[src/rtl/comm_demap_pack_if.sv]
// Bin stream in, packed-word FIFO out, plus per-bin decision and status taps.
interface comm_demap_pack_if #(
    parameter int unsigned WIDTH = 11
);
    logic [1:0]       mode;
    logic             valid_i;
    logic [WIDTH-1:0] ar;
    logic [WIDTH-1:0] ai;
    logic             valid_o;
    logic [31:0]      data_o;
    logic             ack_o;
    logic             valid_raw;
    logic [3:0]       raw;
    logic             sym_o;
    logic             ovf;
    logic             mode_err;

    modport master (
        output mode, valid_i, ar, ai, ack_o,
        input  valid_o, data_o, valid_raw, raw, sym_o, ovf, mode_err
    );

    modport slave (
        input  mode, valid_i, ar, ai, ack_o,
        output valid_o, data_o, valid_raw, raw, sym_o, ovf, mode_err
    );
endinterface

[src/rtl/comm_demap_pack.sv]
// OFDM receive demapper: hard-decides BPSK/QPSK/16-QAM data bins and packs the
// bits LSB-first into 32-bit words delivered through a valid/ack FIFO.
module comm_demap_pack #(
    parameter int unsigned WIDTH     = 11,
    parameter int unsigned NFFT      = 64,
    parameter int unsigned FIRST_BIN = 4,
    parameter int unsigned NBINS     = 32,
    parameter int unsigned THRESH    = 256,
    parameter int unsigned DEPTH     = 8
) (
    input  logic              CLK,
    input  logic              RST,
    comm_demap_pack_if.slave  bus
);
    localparam int unsigned BW = $clog2(NFFT);
    localparam int unsigned AW = $clog2(DEPTH);
    localparam logic [BW-1:0]  BIN_LAST = BW'(NFFT - 1);
    localparam logic [BW-1:0]  BIN_LO   = BW'(FIRST_BIN);
    localparam logic [BW-1:0]  BIN_HI   = BW'(FIRST_BIN + NBINS - 1);
    localparam logic [WIDTH:0] TH       = (WIDTH + 1)'(THRESH);
    localparam logic [AW:0]    FULL     = (AW + 1)'(DEPTH);

    logic [BW-1:0] bin;
    logic [1:0]    mode_q;
    logic [31:0]   pack;
    logic [4:0]    ptr;
    logic          done_q;
    logic [31:0]   word_q;

    logic [31:0]   mem [DEPTH];
    logic [AW-1:0] wr_ptr;
    logic [AW-1:0] rd_ptr;
    logic [AW:0]   count;

    logic          first_c;
    logic [1:0]    mode_c;
    logic          data_c;
    logic          si_c;
    logic          sq_c;
    logic [WIDTH:0] ext_r_c;
    logic [WIDTH:0] ext_i_c;
    logic [WIDTH:0] mag_r_c;
    logic [WIDTH:0] mag_i_c;
    logic [3:0]    raw_c;
    logic [3:0]    mask_c;
    logic [2:0]    bps_c;
    logic [31:0]   base_pack_c;
    logic [4:0]    base_ptr_c;
    logic [31:0]   wmask_c;
    logic [31:0]   pack_nxt_c;
    logic [5:0]    sum_c;
    logic          wrap_c;

    logic          pop_c;
    logic          push_c;
    logic          drop_c;
    logic [AW:0]   count_nxt_c;
    logic [AW-1:0] rd_nxt_c;
    logic [31:0]   head_c;

    // Mode in force for this beat: bin 0 samples the input, later bins use the latch.
    assign first_c = (bin == '0);
    assign mode_c  = first_c ? bus.mode : mode_q;
    assign data_c  = bus.valid_i && (bin >= BIN_LO) && (bin <= BIN_HI) && (mode_c != 2'd3);

    assign si_c    = bus.ar[WIDTH-1];
    assign sq_c    = bus.ai[WIDTH-1];
    assign ext_r_c = {bus.ar[WIDTH-1], bus.ar};
    assign ext_i_c = {bus.ai[WIDTH-1], bus.ai};
    assign mag_r_c = si_c ? -ext_r_c : ext_r_c;
    assign mag_i_c = sq_c ? -ext_i_c : ext_i_c;

    always_comb begin
        raw_c  = {3'b000, si_c};
        mask_c = 4'b0001;
        bps_c  = 3'd1;
        case (mode_c)
            2'd1: begin
                raw_c  = {2'b00, sq_c, si_c};
                mask_c = 4'b0011;
                bps_c  = 3'd2;
            end
            2'd2: begin
                raw_c  = {(mag_i_c < TH), sq_c, (mag_r_c < TH), si_c};
                mask_c = 4'b1111;
                bps_c  = 3'd4;
            end
            default: ;
        endcase
    end

    // Pointer stays bps-aligned, so a bin's bits never straddle a word boundary.
    assign base_pack_c = first_c ? '0 : pack;
    assign base_ptr_c  = first_c ? '0 : ptr;
    assign wmask_c     = 32'(mask_c) << base_ptr_c;
    assign pack_nxt_c  = (base_pack_c & ~wmask_c) | ((32'(raw_c) << base_ptr_c) & wmask_c);
    assign sum_c       = {1'b0, base_ptr_c} + 6'(bps_c);
    assign wrap_c      = sum_c[5];

    always_ff @(posedge CLK or posedge RST) begin
        if (RST) begin
            bin           <= '0;
            mode_q        <= '0;
            pack          <= '0;
            ptr           <= '0;
            done_q        <= 1'b0;
            word_q        <= '0;
            bus.valid_raw <= 1'b0;
            bus.raw       <= '0;
            bus.sym_o     <= 1'b0;
            bus.mode_err  <= 1'b0;
        end else begin
            done_q        <= data_c && wrap_c;
            bus.valid_raw <= data_c;
            bus.raw       <= data_c ? raw_c : '0;
            bus.sym_o     <= bus.valid_i && (bin == BIN_LAST);
            if (data_c && wrap_c) begin
                word_q <= pack_nxt_c;
            end
            if (bus.valid_i) begin
                bin <= bin + BW'(1);
                if (first_c) begin
                    mode_q <= bus.mode;
                    if (bus.mode == 2'd3) begin
                        bus.mode_err <= 1'b1;
                    end
                end
                if (data_c) begin
                    pack <= pack_nxt_c;
                    ptr  <= sum_c[4:0];
                end else if (first_c) begin
                    pack <= '0;
                    ptr  <= '0;
                end
            end
        end
    end

    // A pop frees the slot the same cycle, so a push into a full FIFO still lands.
    assign pop_c       = bus.valid_o && bus.ack_o;
    assign push_c      = done_q && ((count != FULL) || pop_c);
    assign drop_c      = done_q && !push_c;
    assign count_nxt_c = count + (AW + 1)'(push_c) - (AW + 1)'(pop_c);
    assign rd_nxt_c    = rd_ptr + AW'(pop_c);
    assign head_c      = (push_c && (wr_ptr == rd_nxt_c)) ? word_q : mem[rd_nxt_c];

    always_ff @(posedge CLK) begin
        if (push_c) begin
            mem[wr_ptr] <= word_q;
        end
    end

    always_ff @(posedge CLK or posedge RST) begin
        if (RST) begin
            wr_ptr      <= '0;
            rd_ptr      <= '0;
            count       <= '0;
            bus.valid_o <= 1'b0;
            bus.data_o  <= '0;
            bus.ovf     <= 1'b0;
        end else begin
            if (push_c) begin
                wr_ptr <= wr_ptr + AW'(1);
            end
            rd_ptr      <= rd_nxt_c;
            count       <= count_nxt_c;
            bus.valid_o <= (count_nxt_c != '0);
            if (count_nxt_c != '0) begin
                bus.data_o <= head_c;
            end
            if (drop_c) begin
                bus.ovf <= 1'b1;
            end
        end
    end
endmodule

[src/flat_wrapper.sv]
// flat-port wrapper written by rule: the top's interface ports become plain ports
module comm_demap_pack_flat 
#(
    parameter int unsigned WIDTH     = 11,
    parameter int unsigned NFFT      = 64,
    parameter int unsigned FIRST_BIN = 4,
    parameter int unsigned NBINS     = 32,
    parameter int unsigned THRESH    = 256,
    parameter int unsigned DEPTH     = 8
)
  (CLK, RST, bus_mode, bus_valid_i, bus_ar, bus_ai, bus_ack_o, bus_valid_o, bus_data_o, bus_valid_raw, bus_raw, bus_sym_o, bus_ovf, bus_mode_err);
  comm_demap_pack_if #(.WIDTH(WIDTH)) bus_i ();
  input  logic CLK;
  input  logic RST;
  input wire logic [$bits(bus_i.mode)-1:0] bus_mode;
  input wire logic [$bits(bus_i.valid_i)-1:0] bus_valid_i;
  input wire logic [$bits(bus_i.ar)-1:0] bus_ar;
  input wire logic [$bits(bus_i.ai)-1:0] bus_ai;
  input wire logic [$bits(bus_i.ack_o)-1:0] bus_ack_o;
  output wire logic [$bits(bus_i.valid_o)-1:0] bus_valid_o;
  output wire logic [$bits(bus_i.data_o)-1:0] bus_data_o;
  output wire logic [$bits(bus_i.valid_raw)-1:0] bus_valid_raw;
  output wire logic [$bits(bus_i.raw)-1:0] bus_raw;
  output wire logic [$bits(bus_i.sym_o)-1:0] bus_sym_o;
  output wire logic [$bits(bus_i.ovf)-1:0] bus_ovf;
  output wire logic [$bits(bus_i.mode_err)-1:0] bus_mode_err;
  assign bus_i.mode = bus_mode;
  assign bus_i.valid_i = bus_valid_i;
  assign bus_i.ar = bus_ar;
  assign bus_i.ai = bus_ai;
  assign bus_i.ack_o = bus_ack_o;
  assign bus_valid_o = bus_i.valid_o;
  assign bus_data_o = bus_i.data_o;
  assign bus_valid_raw = bus_i.valid_raw;
  assign bus_raw = bus_i.raw;
  assign bus_sym_o = bus_i.sym_o;
  assign bus_ovf = bus_i.ovf;
  assign bus_mode_err = bus_i.mode_err;
  comm_demap_pack #(.WIDTH(WIDTH), .NFFT(NFFT), .FIRST_BIN(FIRST_BIN), .NBINS(NBINS), .THRESH(THRESH), .DEPTH(DEPTH)) u_core (.CLK(CLK), .RST(RST), .bus(bus_i));
endmodule
[config.mk]
export PLATFORM = ihp-sg13g2
export DESIGN_NAME = comm_demap_pack_flat
export DESIGN_NICKNAME = d
export VERILOG_FILES = /design/src/rtl/comm_demap_pack_if.sv /design/src/rtl/comm_demap_pack.sv /design/src/flat_wrapper.sv
export SDC_FILE = /design/constraint.sdc
export NUM_CORES = 1
export LEC_CHECK = 0
export BUFFER_PORTS_ARGS = -buffer_cell sg13g2_buf_2
export CORE_ASPECT_RATIO = 1.5
export CORE_MARGIN = 20
export CORE_UTILIZATION = 48
export DETAILED_ROUTE_END_ITERATION = 16
export GPL_TIMING_DRIVEN = 0
export PLACE_DENSITY = 0.63
export SKIP_LAST_GASP = 1
export SYNTH_ARGS = -nofsm -noshare
export SYNTH_HDL_FRONTEND = slang
export SYNTH_SLANG_ARGS = --single-unit
export TNS_END_PERCENT = 20
[constraint.sdc]
create_clock -name CLK -period 3.25 [get_ports CLK]
set_input_delay 0.325 -clock CLK [delete_from_list [all_inputs] [get_ports CLK]]
set_output_delay 0.325 -clock CLK [all_outputs]
set_load 0.01 [all_outputs]
# After elaboration in Yosys (flattened, before gate mapping)

Memory sizes are Yosys's and may differ from the RTL's. A register that Yosys moved wholly into a read port is not among the register bits.
Index checks and enable logic that the tools add are counted.

Bits in latches: 0
Memories kept: 1
Register bits after elaboration: 97
Bits in writable memories: 256
Bits in read-only memories: 0
Output and inout bits: 41

Order comparisons: 4
Shifts and indexed selects: 2
Div/mod/pow operators: 0
$add $sub $neg: 8
Bitwise logic cells: 4
Muxes and demuxes: 13
Multiply operators: 0
Reductions and logical operators: 13
Equality and inequality tests: 6

Memory list:

| name       | words | bits a word | read ports | clocked after Yosys merged registers in | wr ports | RTL line              | text |
|---|---|---|---|---|---|---|---|
| u_core.mem | 8     | 32          | 1          | 1                                       | 1        | comm_demap_pack.sv:30 | `logic [31:0] mem [DEPTH];` |

Operators with widths:

| operator                                                                       | number |
|---|---|
| 32-bit bitwise AND                                                             | 2 |
| 32-bit two-way mux                                                             | 2 |
| 4-bit by 5-bit << shifter with 32-bit output                                   | 2 |
| 32-bit NOT                                                                     | 1 |
| 32-bit OR                                                                      | 1 |
| 12-bit by 9-bit less-than comparator with 1-bit output (second input constant) | 2 |
| 12-bit two-way mux                                                             | 2 |
| 12-bit negator                                                                 | 2 |
| 4-bit case mux with 2 select lines                                             | 2 |
| 5-bit two-way mux                                                              | 2 |
| 1-bit logical AND                                                              | 8 |
| 5-bit by 3-bit adder with 6-bit output                                         | 1 |
| 6-bit by 1-bit adder with 6-bit output (second input constant)                 | 1 |
| 6-bit == test (second input constant)                                          | 1 |
| 6-bit by 3-bit >= comparator with 1-bit output (second input constant)         | 1 |
| 6-bit <= comparator (second input constant)                                    | 1 |
| 6-bit logical NOT                                                              | 1 |
| 3-bit case mux with 2 select lines                                             | 1 |
| 4-bit by 1-bit adder with 4-bit output                                         | 1 |
| 2-bit == test (second input constant)                                          | 2 |
| 4-bit two-way mux                                                              | 1 |
| 4-bit != test (second input constant)                                          | 1 |
| 4-bit nonzero test                                                             | 1 |
| 4-bit by 1-bit subtractor with 4-bit output                                    | 1 |
| other kinds (9)                                                                | 10 |

# Longest topological paths before layout

Gate-level depths: netlist of the first run.

Depth after elaboration: 9
Mapped depth: 11
Mapped depth without buffers: 7

# Worst setup path after synthesis of the first run

OpenSTA, ideal clock, no wires.

Path kind: input-to-reg
From: in bus_ack_o
To: reg u_core.bus.data_o[0] (netlist name)
Arrival time: 1.393 ns
Slack: 1.729 ns
Setup time: 0.127 ns
Cell stages on the path: 10
Data required time: 3.123 ns
Cells stage by stage: buf_4 nand4_1 xor2_1 buf_4 buf_8 buf_4 mux2_1 nor2_1 or4_1 a22oi_1

Longest elaborated chain between the ends: 6
Elaborated cells on any way between the ends: 7
Those cells by class: 3 x add/sub; 4 x reduce/logical

Ends and longest elaborated chain:

| element                                     | RTL line               | text |
|---|---|---|
| from (decl)                                 | flat_wrapper.sv:19     | `input wire logic [$bits(bus_i.ack_o)-1:0] bus_ack_o;` |
| 1-bit logical AND (*)                       | comm_demap_pack.sv:140 | `assign pop_c = bus.valid_o && bus.ack_o;` |
| 1-bit logical OR                            | comm_demap_pack.sv:141 | `assign push_c = done_q && ((count != FULL) \|\| pop_c);` |
| 1-bit logical AND                           | comm_demap_pack.sv:141 |  |
| 4-bit by 1-bit adder with 4-bit output      | comm_demap_pack.sv:143 | `assign count_nxt_c = count + (AW + 1)'(push_c) - (AW + 1)'(pop_c);` |
| 4-bit by 1-bit subtractor with 4-bit output | comm_demap_pack.sv:143 |  |
| 4-bit nonzero test                          | comm_demap_pack.sv:168 | `if (count_nxt_c != '0) begin` |

Mark *: on every way between the ends. The rest lies on a longest branch, timed or not.
A chain may end at the register's enable or synchronous reset.

# Final worst setup path of the first run

From: reg u_core.mode_q[1]
To: reg u_core.pack[25]

Elaborated cells on any way between the ends: 14
Those cells by class: 3 x eq/ne; 2 x shift; 4 x mux; 4 x bitwise; 1 x reduce/logical

RTL lines:

| element                 | RTL line               | text |
|---|---|---|
| from (decl)             | comm_demap_pack.sv:24  | `logic [1:0] mode_q;` |
| from (signal assigned)  | comm_demap_pack.sv:123 | `mode_q <= bus.mode;` |
| 2-bit two-way mux       | comm_demap_pack.sv:63  | `assign mode_c = first_c ? bus.mode : mode_q;` |
| 2-bit != test           | comm_demap_pack.sv:64  | `assign data_c = bus.valid_i && (bin >= BIN_LO) && (bin <= BIN_HI) && (mode_c != 2'd3);` |
| 1-bit logical AND       | comm_demap_pack.sv:64  |  |
| named net u_core.data_c | comm_demap_pack.sv:37  | `logic data_c;` |
| 32-bit two-way mux      | comm_demap_pack.sv:128 | `if (data_c) begin` |
| to (signal assigned)    | comm_demap_pack.sv:129 | `pack <= pack_nxt_c;` |
| to (decl)               | comm_demap_pack.sv:25  | `logic [31:0] pack;` |

The timed path passes the listed nets, and every way through them passes these cells.

==> results.md, run 1 <==
- Counting I/O delays and the setup requirement, the final critical path takes approximately 2.6 ns.
- In the final routing, the length of wire on Metal2 measures 44,050 um.
- The share of the synthesized area in the top cell type is 0.5292.
- The initialized floorplan defines between 80 and 90 standard-cell rows.
- The number of vias per cell after detailed routing is approximately 6.5.
- In the finished design, the share of the clock period the worst path needs comes to 0.7920.
- Between clock sinks in the finished design, the worst skew comes to between 0.008 and 0.009 ns.
- After synthesis, the cell types taking the most area are sg13g2_dfrbpq_1 (53%), sg13g2_mux2_1 (19%), sg13g2_o21ai_1 (3.8%), sg13g2_nand2_1 (2.5%), sg13g2_buf_4 (2.2%).
- The total iterations of the first detailed-routing run is 5.
- Counting the buffers created by CTS gives 57.
- The peak supply drop is roughly 21 mV.
- STA puts the critical path data arrival time at between 2 and 3 ns.
- The region available for standard cell placement spans 0.07293 mm^2.
- After detailed routing, the number of remaining DRC violations is 0.
- The min-delay analysis places its worst path in the category reg2reg.
- Dividing total power by cell area gives a power density of between 300 and 400 mW/mm^2.
- The clock drives 384 sinks.
- STA classifies the critical path endpoint as a register.
- Pin placement for this block handled 69 I/O pins.
- The flow inserted 0 tap cells.
- In the final layout, the share of cells above drive strength 1 is 0.1123.
- The number of buffers on the longest clock path is 3.
- In this run the horizontal extent of the chip is 262.2 um.
- The die covers ~0.098 mm^2.
- The count of warnings emitted by yosys is 1.
- By instance count, the cell type seen most on the critical path is sg13g2_buf_1.
- The capture instance of the worst register-to-register path is u_core.pack[25].
- The cts-stage hold buffer count is 0.
- The number of vias in the routed layout is 15,030.
- The initial cell density of the core is 0.4875.
- The standard cell with the maximum stage delay on the critical path is sg13g2_and3_1.
- The number of pins with negative max-slew slack in the final report is 0.
- The xor/xnor share of the synthesized area is 0.008575.
- Relative to the synthesized area, the layout overhead comes to 17.14%.
- The repair_antennas step left the layout with diodes totalling 0.
- Entering global routing, the biggest net connects 9 pins.
- The worst hold path passes through 2 cells.
- The post-cts resize count is 0.
- The primary flip-flop cell chosen by synthesis mapping is sg13g2_dfrbpq_1.
- Static timing analysis puts the maximum clock frequency at ~390 MHz.
- The number of global-route vias before repair is around 15,000.
- The multi-input gate area in the final layout is around 0.014 mm^2.
- The share of the synthesized area in compound gates (AO/OA/AOI/OAI) came to 0.08300.
- The final antenna-violating net count is 0.
- The flip-flop and latch count after synthesis is ~380.
- The total track usage is 0.1086.
- Of the synthesized area, sequential elements account for 0.5292.
- For the worst setup path, the data required time is 3.40 ns.
- The H-tree was split into 3 levels.
- In this run the tool buffered the top-level ports with 62 buffer cells.
- The setup-violating endpoint count in the final report is 0.
- The instance area at placement is 0.03906 mm^2.
- Setup repair after global routing left no endpoint under its margin.
- The detailed router finished its first iteration with a little over 900 violations.
- The first global-routing pass estimated ~120,000 um of wire.
- The number of hold violations in the final report was 0.
- The mean area per synthesized cell is between 15 and 20 um^2.
- The start of the worst register-to-register path is u_core.mode_q[1].
- The end-of-flow core utilization is 0.5710.
- The transition at the pin with the smallest max-transition slack is 0.4012 ns.
- The critical path goes through buf_2 > buf_2 > buf_1 > nand2_1 > and3_1 > nand2_1 > buf_4 > buf_1 > inv_1 > buf_8 > buf_1 > buf_8 > buf_1 > nand4_1 > nand3_1.
- The delay of the slowest cell on the worst path is 0.24 ns.
- The startpoint of the lowest-slack hold path is u_core.bus.ovf.
- TritonCTS built the clock tree.
- The reg-to-reg setup timing slack is 0.68 ns.
- The total standard cell area after synthesis is approximately 0.036 mm^2.
- The number of unique standard cell types used by synthesis is 33.
- The clock-pin slew reported for the worst setup and hold paths after clock tree synthesis is about 0.030 ns.
- The fill cell total of the finished layout is between 3,000 and 4,000.
- The sum of Metal3 wire segment lengths after detailed routing is roughly 32,000 um.
- The number of setup buffers added after CTS is 0.
- The routability congestion estimate is between 0.5 and 0.6.
- The clock reaches the later pin of the worst-skew pair after approximately 0.28 ns.
- Synthesis produced roughly 1,800 cells.
- The analysis attributes to cell leakage a power of approximately 2.2 uW.
- The overall routed net length is 81,500 um.
- The combinational family with the most area after synthesis is multiplexers.
- The endpoint with the worst hold slack is u_core.bus.ovf.
- The number of antenna violations at the first check in global routing was 0.
- The chip height is between 300 and 400 um.
- The cell type contributing the most total cell area after synthesis is sg13g2_dfrbpq_1.
- Of the total synthesized cell area, the portion taken by AND, OR, NAND and NOR gates is 0.1100.
- Summed over all nets, wire length on Metal4 after detailed routing comes to 5450 um.
- In this run the clock root is driven by a sg13g2_buf_16.
- Of the post-synthesis cell area, the part taken by muxes is 0.1894.
- The worst-case reg-to-reg path depth is 15.
- After legalization and detailed placement, the total HPWL measured ~65,000 um.
- The finished cells cover between 0.04 and 0.05 mm^2.
- The flow ran to the end, and the final reports show no timing, DRC or antenna violations.
- The max-fanout violation count is 0.
- Dividing the detail-routed wire length by the instance count gives ~35 um.
- Along the worst path, the maximum fanout reaches 8.
- After the last flow step, the layout net total stands at ~2,300.
- The footprint of the flip-flops and latches is between 0.015 and 0.02 mm^2.
- The startpoint type of the worst setup path is a register.
- The tool flagged a number of max-cap violations equal to 0.
- The worst setup path is of the reg2reg kind.
- The total overflow left after global routing is 0.
- The relative slew slack is 0.8400.
[metrics by stage]
stage	hold WS (ns)	cells	setup WS (ns)	power (uW)	setup TNS [ns]
CTS	0.2668	2316	0.6896	16610	0
floorplan	0.2623	2046	0.5282	10860	0
global placement	0.2730	2108	-0.9257	12300	-103.68
global route	0.2775	2316	0.5397	17280	0
finish	0.2852	2316	0.6761	16620	0
detailed placement	0.2786	2259	0.7054	12690	0
[cell type report]
type | instances | area share
Clock buffer | 57 | 0.06209
Inverter | 62 | 0.008104
Buffer | 210 | 0.05986
Multi-Input combinational cell | 1134 | 0.3338
Sequential cell | 384 | 0.4517
Timing Repair Buffer | 213 | 0.03982
Tie cell | 256 | 0.04461
[cell usage in the layout (no fill, tap or decap)]
cell type          n
sg13g2_a22oi_1    46
sg13g2_nor3_1     21
sg13g2_nand4_1     9
sg13g2_buf_8      29
sg13g2_nor4_2      1
sg13g2_and2_1     19
sg13g2_buf_4      55
sg13g2_nand2_2     2
sg13g2_nand3_1    32
sg13g2_nor3_2      1
sg13g2_a21oi_1    74
sg13g2_nor2b_1    14
sg13g2_a221oi_1   12
sg13g2_buf_2     115
sg13g2_and3_1      5
sg13g2_and4_1      3
sg13g2_or3_1       6
sg13g2_nor4_1      9
sg13g2_dfrbpq_1  384
sg13g2_or4_1      34
sg13g2_buf_1     224
sg13g2_nand2_1   123
sg13g2_tiehi     256
sg13g2_mux2_1    371
sg13g2_or2_1       4
sg13g2_xnor2_1    14
sg13g2_nand3b_1    7
sg13g2_o21ai_1   149
sg13g2_xor2_1      7
sg13g2_buf_16     57
sg13g2_inv_1      62
sg13g2_nor2_1    104
sg13g2_nand2b_1   47
sg13g2_a21o_1     20
[worst max path at each step]
stage,start,end
after floorplan,RST,u_core.bin[0]
after global placement,RST,u_core.bus.data_o[7]
after global routing,u_core.mode_q[1],u_core.pack[25]
after detailed placement,u_core.mode_q[1],u_core.pack[25]
final,u_core.mode_q[1],u_core.pack[25]
after CTS,u_core.mode_q[1],u_core.pack[25]
[per-layer routing]
metal | up-vias | track usage | part of all wire
Metal3 | 592 | 0.1504 | 0.39
Metal4 | 14 | 0.008189 | 0.067
Metal5 | - | 0 | 0.00029
Metal1 | 7297 | - | -
Metal2 | 7122 | 0.2926 | 0.54
[report_power, final]
part | internal (uW) | switching (uW)
Clock | 2550 | 1390
Sequential | 7340 | 177
Combinational | 2110 | 3050
[Yosys cell counts (7+ instances only)]
library cell     number
sg13g2_buf_1         73
sg13g2_nor2b_1       14
sg13g2_nand3_1       32
sg13g2_mux2_1       371
sg13g2_a22oi_1       46
sg13g2_buf_8         29
sg13g2_or4_1         34
sg13g2_a21oi_1       74
sg13g2_nand3b_1       7
sg13g2_dfrbpq_1     384
sg13g2_nand2b_1      47
sg13g2_inv_1         62
sg13g2_o21ai_1      149
sg13g2_xnor2_1       14
sg13g2_and2_1        19
sg13g2_a221oi_1      12
sg13g2_nand4_1        9
sg13g2_nor3_1        21
sg13g2_buf_2         53
sg13g2_xor2_1         7
sg13g2_nor2_1       104
sg13g2_buf_4         55
sg13g2_nor4_1         9
sg13g2_a21o_1        20
sg13g2_nand2_1      123
[critical path: cells and delay by family, from the launching register on]
| family | cells | cell delay (ns) |
|---|---|---|
| buffers and inverters | 10 | 1.49 |
| AND/OR/NAND/NOR | 5 | 0.78 |
| flip-flops | 1 | 0.16 |
[registers in the layout, summed over array words and instances (netlist names), 2 cells and up]
name,flops
u_core.pack,31
u_core.word_q,32
u_core.wr_ptr,3
u_core.rd_ptr,3
u_core.bus.data_o,32
u_core.mode_q,2
u_core.bin,6
u_core.bus.raw,4
u_core.count,4
u_core.mem,256
u_core.ptr,5
[logic make-up (layout without fill, tap and decap cells)]
logic type	count (synthesis)	count (layout)
flip-flops	384	384
multiplexers	371	371
buffers and inverters	272	542
AO/OA/AOI/OAI	301	301
XOR/XNOR	21	21
AND/OR/NAND/NOR	441	441
other	1	256
Note: power is estimated with default switching activity, not from simulation.
==> run 2, diff against run 1 <==
Clock period 3.25 ns to 2.4 ns, I/O delays scaled along.
==> results.md, run 2 (same netlist as run 1, synthesis figures left out) <==
- The run finished with clean final reports.
- The number of setup buffers added after CTS came to 0 (unchanged).
- The Metal2 layer wirelength in the final routing is 44,560 um (+1.2%).
- The number of antenna violations at the first check in global routing came to 0 (unchanged).
- The remaining design rule violation count came to 0 (unchanged).
- The maximum fanout count along the critical path was 8 (unchanged).
- The maximum clock frequency is 445.2 MHz (+15%).
- The total track usage was 0.1090 (+0.0003415).
- The relative area change from synthesis to final layout came to 17.18% (about the same).
- The violation count after the first detailed-routing iteration is 1,041 (+14%).
- The leakage dissipation is 2.224 uW (about the same).
- The initial cell density of the core is 0.4875 (unchanged).
- The number of vias in the routed layout is 14,930 (-0.61%).
- The data required time at the worst endpoint is 2.54 ns (-0.86 ns).
- The detail-routed net length per standard cell was 35.51 um (+0.91%).
- The count of nets after finishing is 2,347 (+0.043%).
- The total iterations of the first detailed-routing run came to 5 (unchanged).
- The largest registers in the layout are u_core.mem x256, u_core.bus.data_o x32, u_core.word_q x32.
- The number of global-route vias before repair is 14,820 (-1.6%).
- The floorplan row count is 87 (unchanged).
- The wire length of the first global-routing pass is 118,600 um (-0.31%).
- The placed instance count is 2,260 (+0.044%).
- The count of clock tree sinks is 384 (unchanged).
- The min-delay analysis places its worst path in the category in2reg.
- The maximum number of pins on one net before global-route repair is 9 (unchanged).
- The data arrival time of the critical path is 2.39 ns (-0.34 ns).
- The total congestion overflow came to 0 (unchanged).
- The switching fraction of total power is 0.2788 (+0.0009800).
- Setup repair after global routing left no endpoint under its margin.
- The critical path is of the reg2reg type.
- The count of port buffers added during placement is 62 (unchanged).
- The max-fanout violation count is 0 (unchanged).
- The switching power is 6284 uW (+36%).
- The count of non-filler cells in the finished layout was 2,317 (+0.043%).
- The number of pins with negative max-slew slack in the final report is 0 (unchanged).
- The most common cell after layout, fill and taps aside is sg13g2_dfrbpq_1.
- The share of post-route cells with drive strength above 1 is 0.1139 (+0.001678).
- The library cells used most frequently in the layout, excluding fill and tap cells, are sg13g2_dfrbpq_1 (384), sg13g2_mux2_1 (371), sg13g2_tiehi (256).
- The part of the total power dissipated in sequential elements was 0.452 (about the same).
- The internal power is 16,260 uW (+35%).
- The number of buffers on the longest clock path was 3 (unchanged).
- The detailed-routed wire length on Metal4 came to 6609 um (+21%).
- The cell area power density was 541.2 mW/mm^2 (+36%).
- The inserted tap cell count was 0 (unchanged).
- The floorplan die area is 0.09788 mm^2 (unchanged).
- The routability congestion estimate was 0.5174 (-1.7%).
- The final antenna-violating net count was 0 (unchanged).
- The final worst clock skew was 0.005288 ns (-0.003179 ns).
- The sum of Metal3 wire segment lengths after detailed routing came to 31,100 um (-2.8%).
- The relative slew slack is 0.8475 (+0.007501).
- More flip-flops sit in one register than any other, and that register is u_core.mem.
- The area of the core is 0.07293 mm^2 (unchanged).
- The chip height is 373.3 um (unchanged).
- The number of levels in the clock H-tree is 3 (unchanged).
- The clock tree from TritonCTS is done.
- The share of power burned in the clock network is 0.236 (about the same).
- The total of max-cap violations is 0 (unchanged).
- The post-place setup slack is -0.05537 ns (-0.7608 ns).
- The transition at the pin with the smallest max-transition slack is 0.3823 ns (-0.01881 ns).
- STA classifies the critical path startpoint as a register.
- The final critical-path required period is 2.246 ns (-0.3277 ns).
- The insertion delay of the later-clocked pin in the worst-skew pair came to 0.28 ns (about the same).
- The endpoint type of the worst setup path is a register.
- The overall routed net length is 82,280 um (+0.95%).
- The number of hold violations in the final report was 0 (unchanged).
- The root cell of the clock tree is sg13g2_buf_16.
- The uppermost metal layer occupied by signal nets is Metal5.
- The peak supply drop is 10.50 mV (-50%).
- The clock buffer count from CTS was 57 (unchanged).
- The part of the power in combinational logic is 0.312 (+0.002).
- The setup-violating endpoint count in the final report came to 0 (unchanged).
- The detailed placer's ending HPWL is 65,650 um (+1.7%).
- The post-layout worst setup margin is 0.1537 ns (-0.5223 ns).
- The number of vias per cell after detailed routing is 6.445 (-0.65%).
- The number of top-level pins is 69 (unchanged).
- The die width is 262.2 um (unchanged).
- The clock-pin slew reported for the worst setup and hold paths after clock tree synthesis is 0.02 ns (about the same).
- The final cycle utilization of the critical path was 0.9359 (+0.1440).
- The count of inserted antenna diode cells is 0 (unchanged).
- The cts-stage hold buffer count is 0 (unchanged).
- The number of flip-flops under the largest register name is 256 (unchanged).
==> run 2: changes by cell type in the layout (fill, tap and decap cells not counted) <==
cell and change:
sg13g2_inv_1 -2, sg13g2_buf_1 -1, sg13g2_inv_2 +2, sg13g2_buf_2 +2
==> run 2: what timing repair did <==
| item | 4_1_cts | 5_1_grt |
|---|---|---|
| gates cloned | 0 | 0 |
| resized for setup | 1 | 2 |
| setup endpoints to repair | 1 | 6 |
==> run 2: routing by layer <==
layer | vias to the layer above | GRT usage
Metal5 | - | 0
Metal4 | 2 | 0.01629
Metal3 | 576 | 0.1436
Metal2 | 7071 | 0.2947
Metal1 | 7285 | -
==> run 2: cell type report <==
type | count | area [um^2]
buffer | 210 | 2493
clock buffer | 57 | 2586
fill | 3799 | 31270
inverter | 62 | 341.1
multi-input combinational | 1134 | 13900
sequential | 384 | 18810
tie | 256 | 1858
timing repair buffer | 214 | 1669
==> run 2: critical path: stages, from the launching register on <==
cell and delay (ns):
sg13g2_dfrbpq_1 0.17, sg13g2_buf_4 0.10, sg13g2_nand4_1 0.20, sg13g2_xor2_1 0.12, sg13g2_buf_4 0.14, sg13g2_buf_8 0.09
sg13g2_buf_1 0.25, sg13g2_buf_4 0.22, sg13g2_buf_1 0.32, sg13g2_mux2_1 0.19, sg13g2_nor2_1 0.03, sg13g2_or4_1 0.19
sg13g2_a22oi_1 0.08
==> run 2: worst paths after layout <==
path	from	endpoint	slack [ns]	cells past startpoint
worst max-delay path	u_core.rd_ptr[1]	u_core.bus.data_o[2]	0.15	12
worst min-delay path	bus_mode[0]	u_core.bus.mode_err	0.23	3
worst max register to register	u_core.rd_ptr[1]	u_core.bus.data_o[2]	0.15	12
worst min register to register	u_core.bus.mode_err	u_core.bus.mode_err	0.28	2
max in group asynchronous	RST	u_core.pack[10]	0.83	7
min in group asynchronous	RST	u_core.word_q[15]	0.51	3
==> run 2: power by group through the flow <==
stage	Combinational, uW	Sequential [uW]	Clock [uW]
after detailed placement	6940	10300	0
final	7030	10200	5330
after global routing	7610	10200	5570
after floorplan	4450	10200	0
after global placement	6370	10300	0
after CTS	6970	10200	5360
==> run 2: per-stage QoR <==
step	cell area [um^2]	setup TNS (ns)	total power, uW	hold slack [ns]	utilization
2_1_floorplan	37400	0	14700	0.2623	-
3_5_place_dp	39070	-0.05537	17200	0.2782	0.5357
3_3_place_gp	37960	0	16630	0.2731	0.5206
6_report	41660	0	22540	0.2294	0.5712
5_1_grt	41660	0	23420	0.1962	0.5712
4_1_cts	41660	0	22520	0.1884	0.5712
==> run 3, diff against run 2 <==
Settings changed: BUFFER_PORTS_ARGS -buffer_cell sg13g2_buf_2 to unset, DONT_BUFFER_PORTS set to 1, PLACE_DENSITY 0.63 to 0.61.
Clock period 2.4 ns to 2.2 ns, I/O delays scaled along.
==> results.md, run 3 (same netlist as run 1, synthesis figures left out) <==
- The flow ran to the end, but the final reports show violations.
- The checks that failed: setup timing.
- The cell area power density came to 593.7 mW/mm^2 (+9.7%).
- The inserted tap cell count is 0 (unchanged).
- The total track usage is 0.1105 (+0.001561).
- The number of setup buffers added after CTS is 0 (unchanged).
- The number of hold violations in the final report is 0 (unchanged).
- The summed area of non-filler cells in the final layout was 0.04111 mm^2 (-1.3%).
- The root cell of the clock tree is sg13g2_buf_16.
- The initial cell density of the core is 0.4875 (unchanged).
- The data required time at the worst endpoint is 2.35 ns (-0.19 ns).
- The number of flip-flops under the largest register name is 256 (unchanged).
- The part of the power in combinational logic is 0.301 (-0.011).
- The routability congestion estimate is 0.5278 (+2.0%).
- The signal on the critical path passes through buf_2 > buf_2 > buf_1 > nand2_1 > and3_1 > nand2_1 > buf_4 > buf_1 > inv_2 > buf_8 > buf_2 > buf_8 > buf_2 > nand4_1 > nand3_1.
- The count of non-filler cells in the finished layout is 2,254 (-2.7%).
- The total iterations of the first detailed-routing run is 5 (unchanged).
- The peak supply drop is 9.708 mV (-7.5%).
- The number of levels in the clock H-tree is 3 (unchanged).
- The leakage dissipation is 2.249 uW (+1.1%).
- The count of port buffers added during placement is 0 (-100%).
- The max-fanout violation count came to 0 (unchanged).
- The count of nets after finishing came to 2,284 (-2.7%).
- The part of the total power dissipated in sequential elements came to 0.460 (+0.008).
- The transition at the pin with the smallest max-transition slack is 0.4007 ns (+0.01834 ns).
- The final cycle utilization of the critical path is 1.016 (+0.08017).
- The clock-pin slew reported for the worst setup and hold paths after clock tree synthesis is 0.02 ns (about the same).
- The detail-routed net length per standard cell is 36.81 um (+3.7%).
- The slowest stage of the critical path is the sg13g2_nand4_1 cell.
- The chip height is 373.3 um (unchanged).
- The placed instance count is 2,197 (-2.8%).
- By instance count, the cell type seen most on the critical path is sg13g2_buf_2.
- The maximum clock frequency was 447.3 MHz (+0.48%).
- The remaining design rule violation count was 0 (unchanged).
- The switching fraction of total power is 0.2791 (+0.0003936).
- The floorplan die area was 0.09788 mm^2 (unchanged).
- TritonCTS built the clock tree.
- The start of the worst register-to-register path is u_core.mode_q[1].
- The data arrival time of the critical path is 2.38 ns (about the same).
- The clock buffer count from CTS came to 57 (unchanged).
- The relative area change from synthesis to final layout is 15.63%.
- The share of power burned in the clock network is 0.239 (+0.003).
- The instance area at placement came to 0.03850 mm^2 (-1.5%).
- The count of clock tree sinks is 384 (unchanged).
- The cts-stage hold buffer count is 0 (unchanged).
- The number of global-route vias before repair is 14,750 (-0.47%).
- In the layout the commonest cells are sg13g2_dfrbpq_1 (384), sg13g2_mux2_1 (371), sg13g2_tiehi (256).
- The share of post-route cells with drive strength above 1 is 0.09361 (-0.02033).
- The total of max-cap violations is 0 (unchanged).
- The relative slew slack is 0.8402 (-0.007315).
- The count of inserted antenna diode cells came to 0 (unchanged).
- The area of the core came to 0.07293 mm^2 (unchanged).
- The die width came to 262.2 um (unchanged).
- The wire length of the first global-routing pass came to 119,700 um (+0.91%).
- The detailed placer's ending HPWL is 65,630 um (about the same).
- The number of vias per cell after detailed routing is 6.544 (+1.5%).
- The violation count after the first detailed-routing iteration is 1,033 (-0.77%).
- The internal power is 17,590 uW (+8.2%).
- The number of top-level pins is 69 (unchanged).
- The startpoint of the lowest-slack hold path is bus_mode[0].
- The setup-violating endpoint count in the final report is 1 (+1).
- The final worst clock skew came to 0.005862 ns (+0.0005739 ns).
- The post-place setup slack is -0.2620 ns (-0.2066 ns).
- The number of antenna violations at the first check in global routing was 0 (unchanged).
- The count of buffer and inverter cells on the critical path is 10 (+4).
- The end-of-flow core utilization was 0.5636 (-0.007589).
- The register with the most flip-flops is u_core.mem.
- On the critical path the largest part of the delay comes from buffers and inverters.
- In the final layout, the registers with the most flip-flops are u_core.mem x256, u_core.bus.data_o x32, u_core.word_q x32.
- The number of buffers on the longest clock path is 3 (unchanged).
- The delay of the slowest cell on the worst path is 0.26 ns (-0.06 ns).
- The number of vias in the routed layout was 14,750 (-1.2%).
- The switching power is 6812 uW (+8.4%).
- The class of the most critical hold timing path is in2reg.
- The floorplan row count is 87 (unchanged).
- The maximum fanout count along the critical path is 8 (unchanged).
- Tracing the worst setup path back leads to its startpoint at u_core.mode_q[1].
- The post-layout worst setup margin is -0.03546 ns (-0.1892 ns).
- The worst-case hold slack came to 0.1979 ns (-0.03151 ns).
- The overall routed net length is 82,970 um (+0.83%).
- The maximum number of pins on one net before global-route repair is 9 (unchanged).
- The final critical-path required period was 2.235 ns (-0.01080 ns).
- STA classifies the critical path startpoint as a register.
- The total congestion overflow is 0 (unchanged).
- Setup repair after global routing could not meet its margin everywhere.
- The number of pins with negative max-slew slack in the final report came to 0 (unchanged).
- The worst setup path is captured at a register.
- The final antenna-violating net count was 0 (unchanged).
- The worst setup path is of the reg2reg kind.
- The most common cell after layout, fill and taps aside is sg13g2_dfrbpq_1.
- The insertion delay of the later-clocked pin in the worst-skew pair is 0.28 ns (about the same).
[run 3: what timing repair did]
| action | 4_1_cts | 5_1_grt |
|---|---|---|
| pin swaps | 1 | 0 |
| gates resized for setup | 5 | 7 |
| endpoints found under the setup margin | 28 | 45 |
[run 3: cell type report]
cell class	instances	area, um^2
Inverter	62	341.1
Sequential cell	384	18810
Fill cell	3844	31820
Clock buffer	57	2586
Tie cell	256	1858
Multi-Input combinational cell	1134	13900
Buffer	210	2493
Timing Repair Buffer	151	1116
[run 3: metal layers]
layer,wire (um),GRT usage,vias to the layer above,part of all wire
Metal1,-,-,7157,-
Metal2,44890,0.2959,7027,0.54
Metal3,32550,0.1521,549,0.39
Metal4,5429,0.01129,17,0.065
Metal5,100,0.00007027,-,0.0012
[run 3: final timing paths]
path                                  endpoint  slack (ns)  cells after the start
setup / recovery               u_core.pack[25]       -0.04                     15
hold / removal             u_core.bus.mode_err        0.20                      3
min in group asynchronous     u_core.word_q[6]        0.66                      3
max in group asynchronous      u_core.pack[25]        0.65                      6
setup reg to reg               u_core.pack[25]       -0.04                     15
hold reg to reg              u_core.mem[5][15]        0.29                      2
[run 3: power by group through the flow]
stage | logic, uW | registers (uW) | clock network, uW
6_report | 7360 | 11200 | 5830
3_3_place_gp | 6670 | 11300 | 0
5_1_grt | 8000 | 11300 | 6090
3_5_place_dp | 7280 | 11300 | 0
4_1_cts | 7300 | 11300 | 5860
2_1_floorplan | 4860 | 11200 | 0
[run 3: metrics by stage]
stage / TNS [ns] / power (uW)
5_1_grt: -0.6900 / 25390
4_1_cts: -0.05085 / 24420
3_3_place_gp: -5.514 / 18000
2_1_floorplan: 0 / 16030
3_5_place_dp: -2.420 / 18610
6_report: -0.03546 / 24400
[run 3: worst reg2reg max path: stages (launching register included)]
cell and delay [ns]:
sg13g2_dfrbpq_1 0.16, sg13g2_buf_2 0.08, sg13g2_buf_2 0.09, sg13g2_buf_1 0.14, sg13g2_nand2_1 0.09, sg13g2_and3_1 0.19, sg13g2_nand2_1 0.08, sg13g2_buf_4 0.09
sg13g2_buf_1 0.16, sg13g2_inv_2 0.14, sg13g2_buf_8 0.11, sg13g2_buf_2 0.15, sg13g2_buf_8 0.11, sg13g2_buf_2 0.15, sg13g2_nand4_1 0.26, sg13g2_nand3_1 0.09
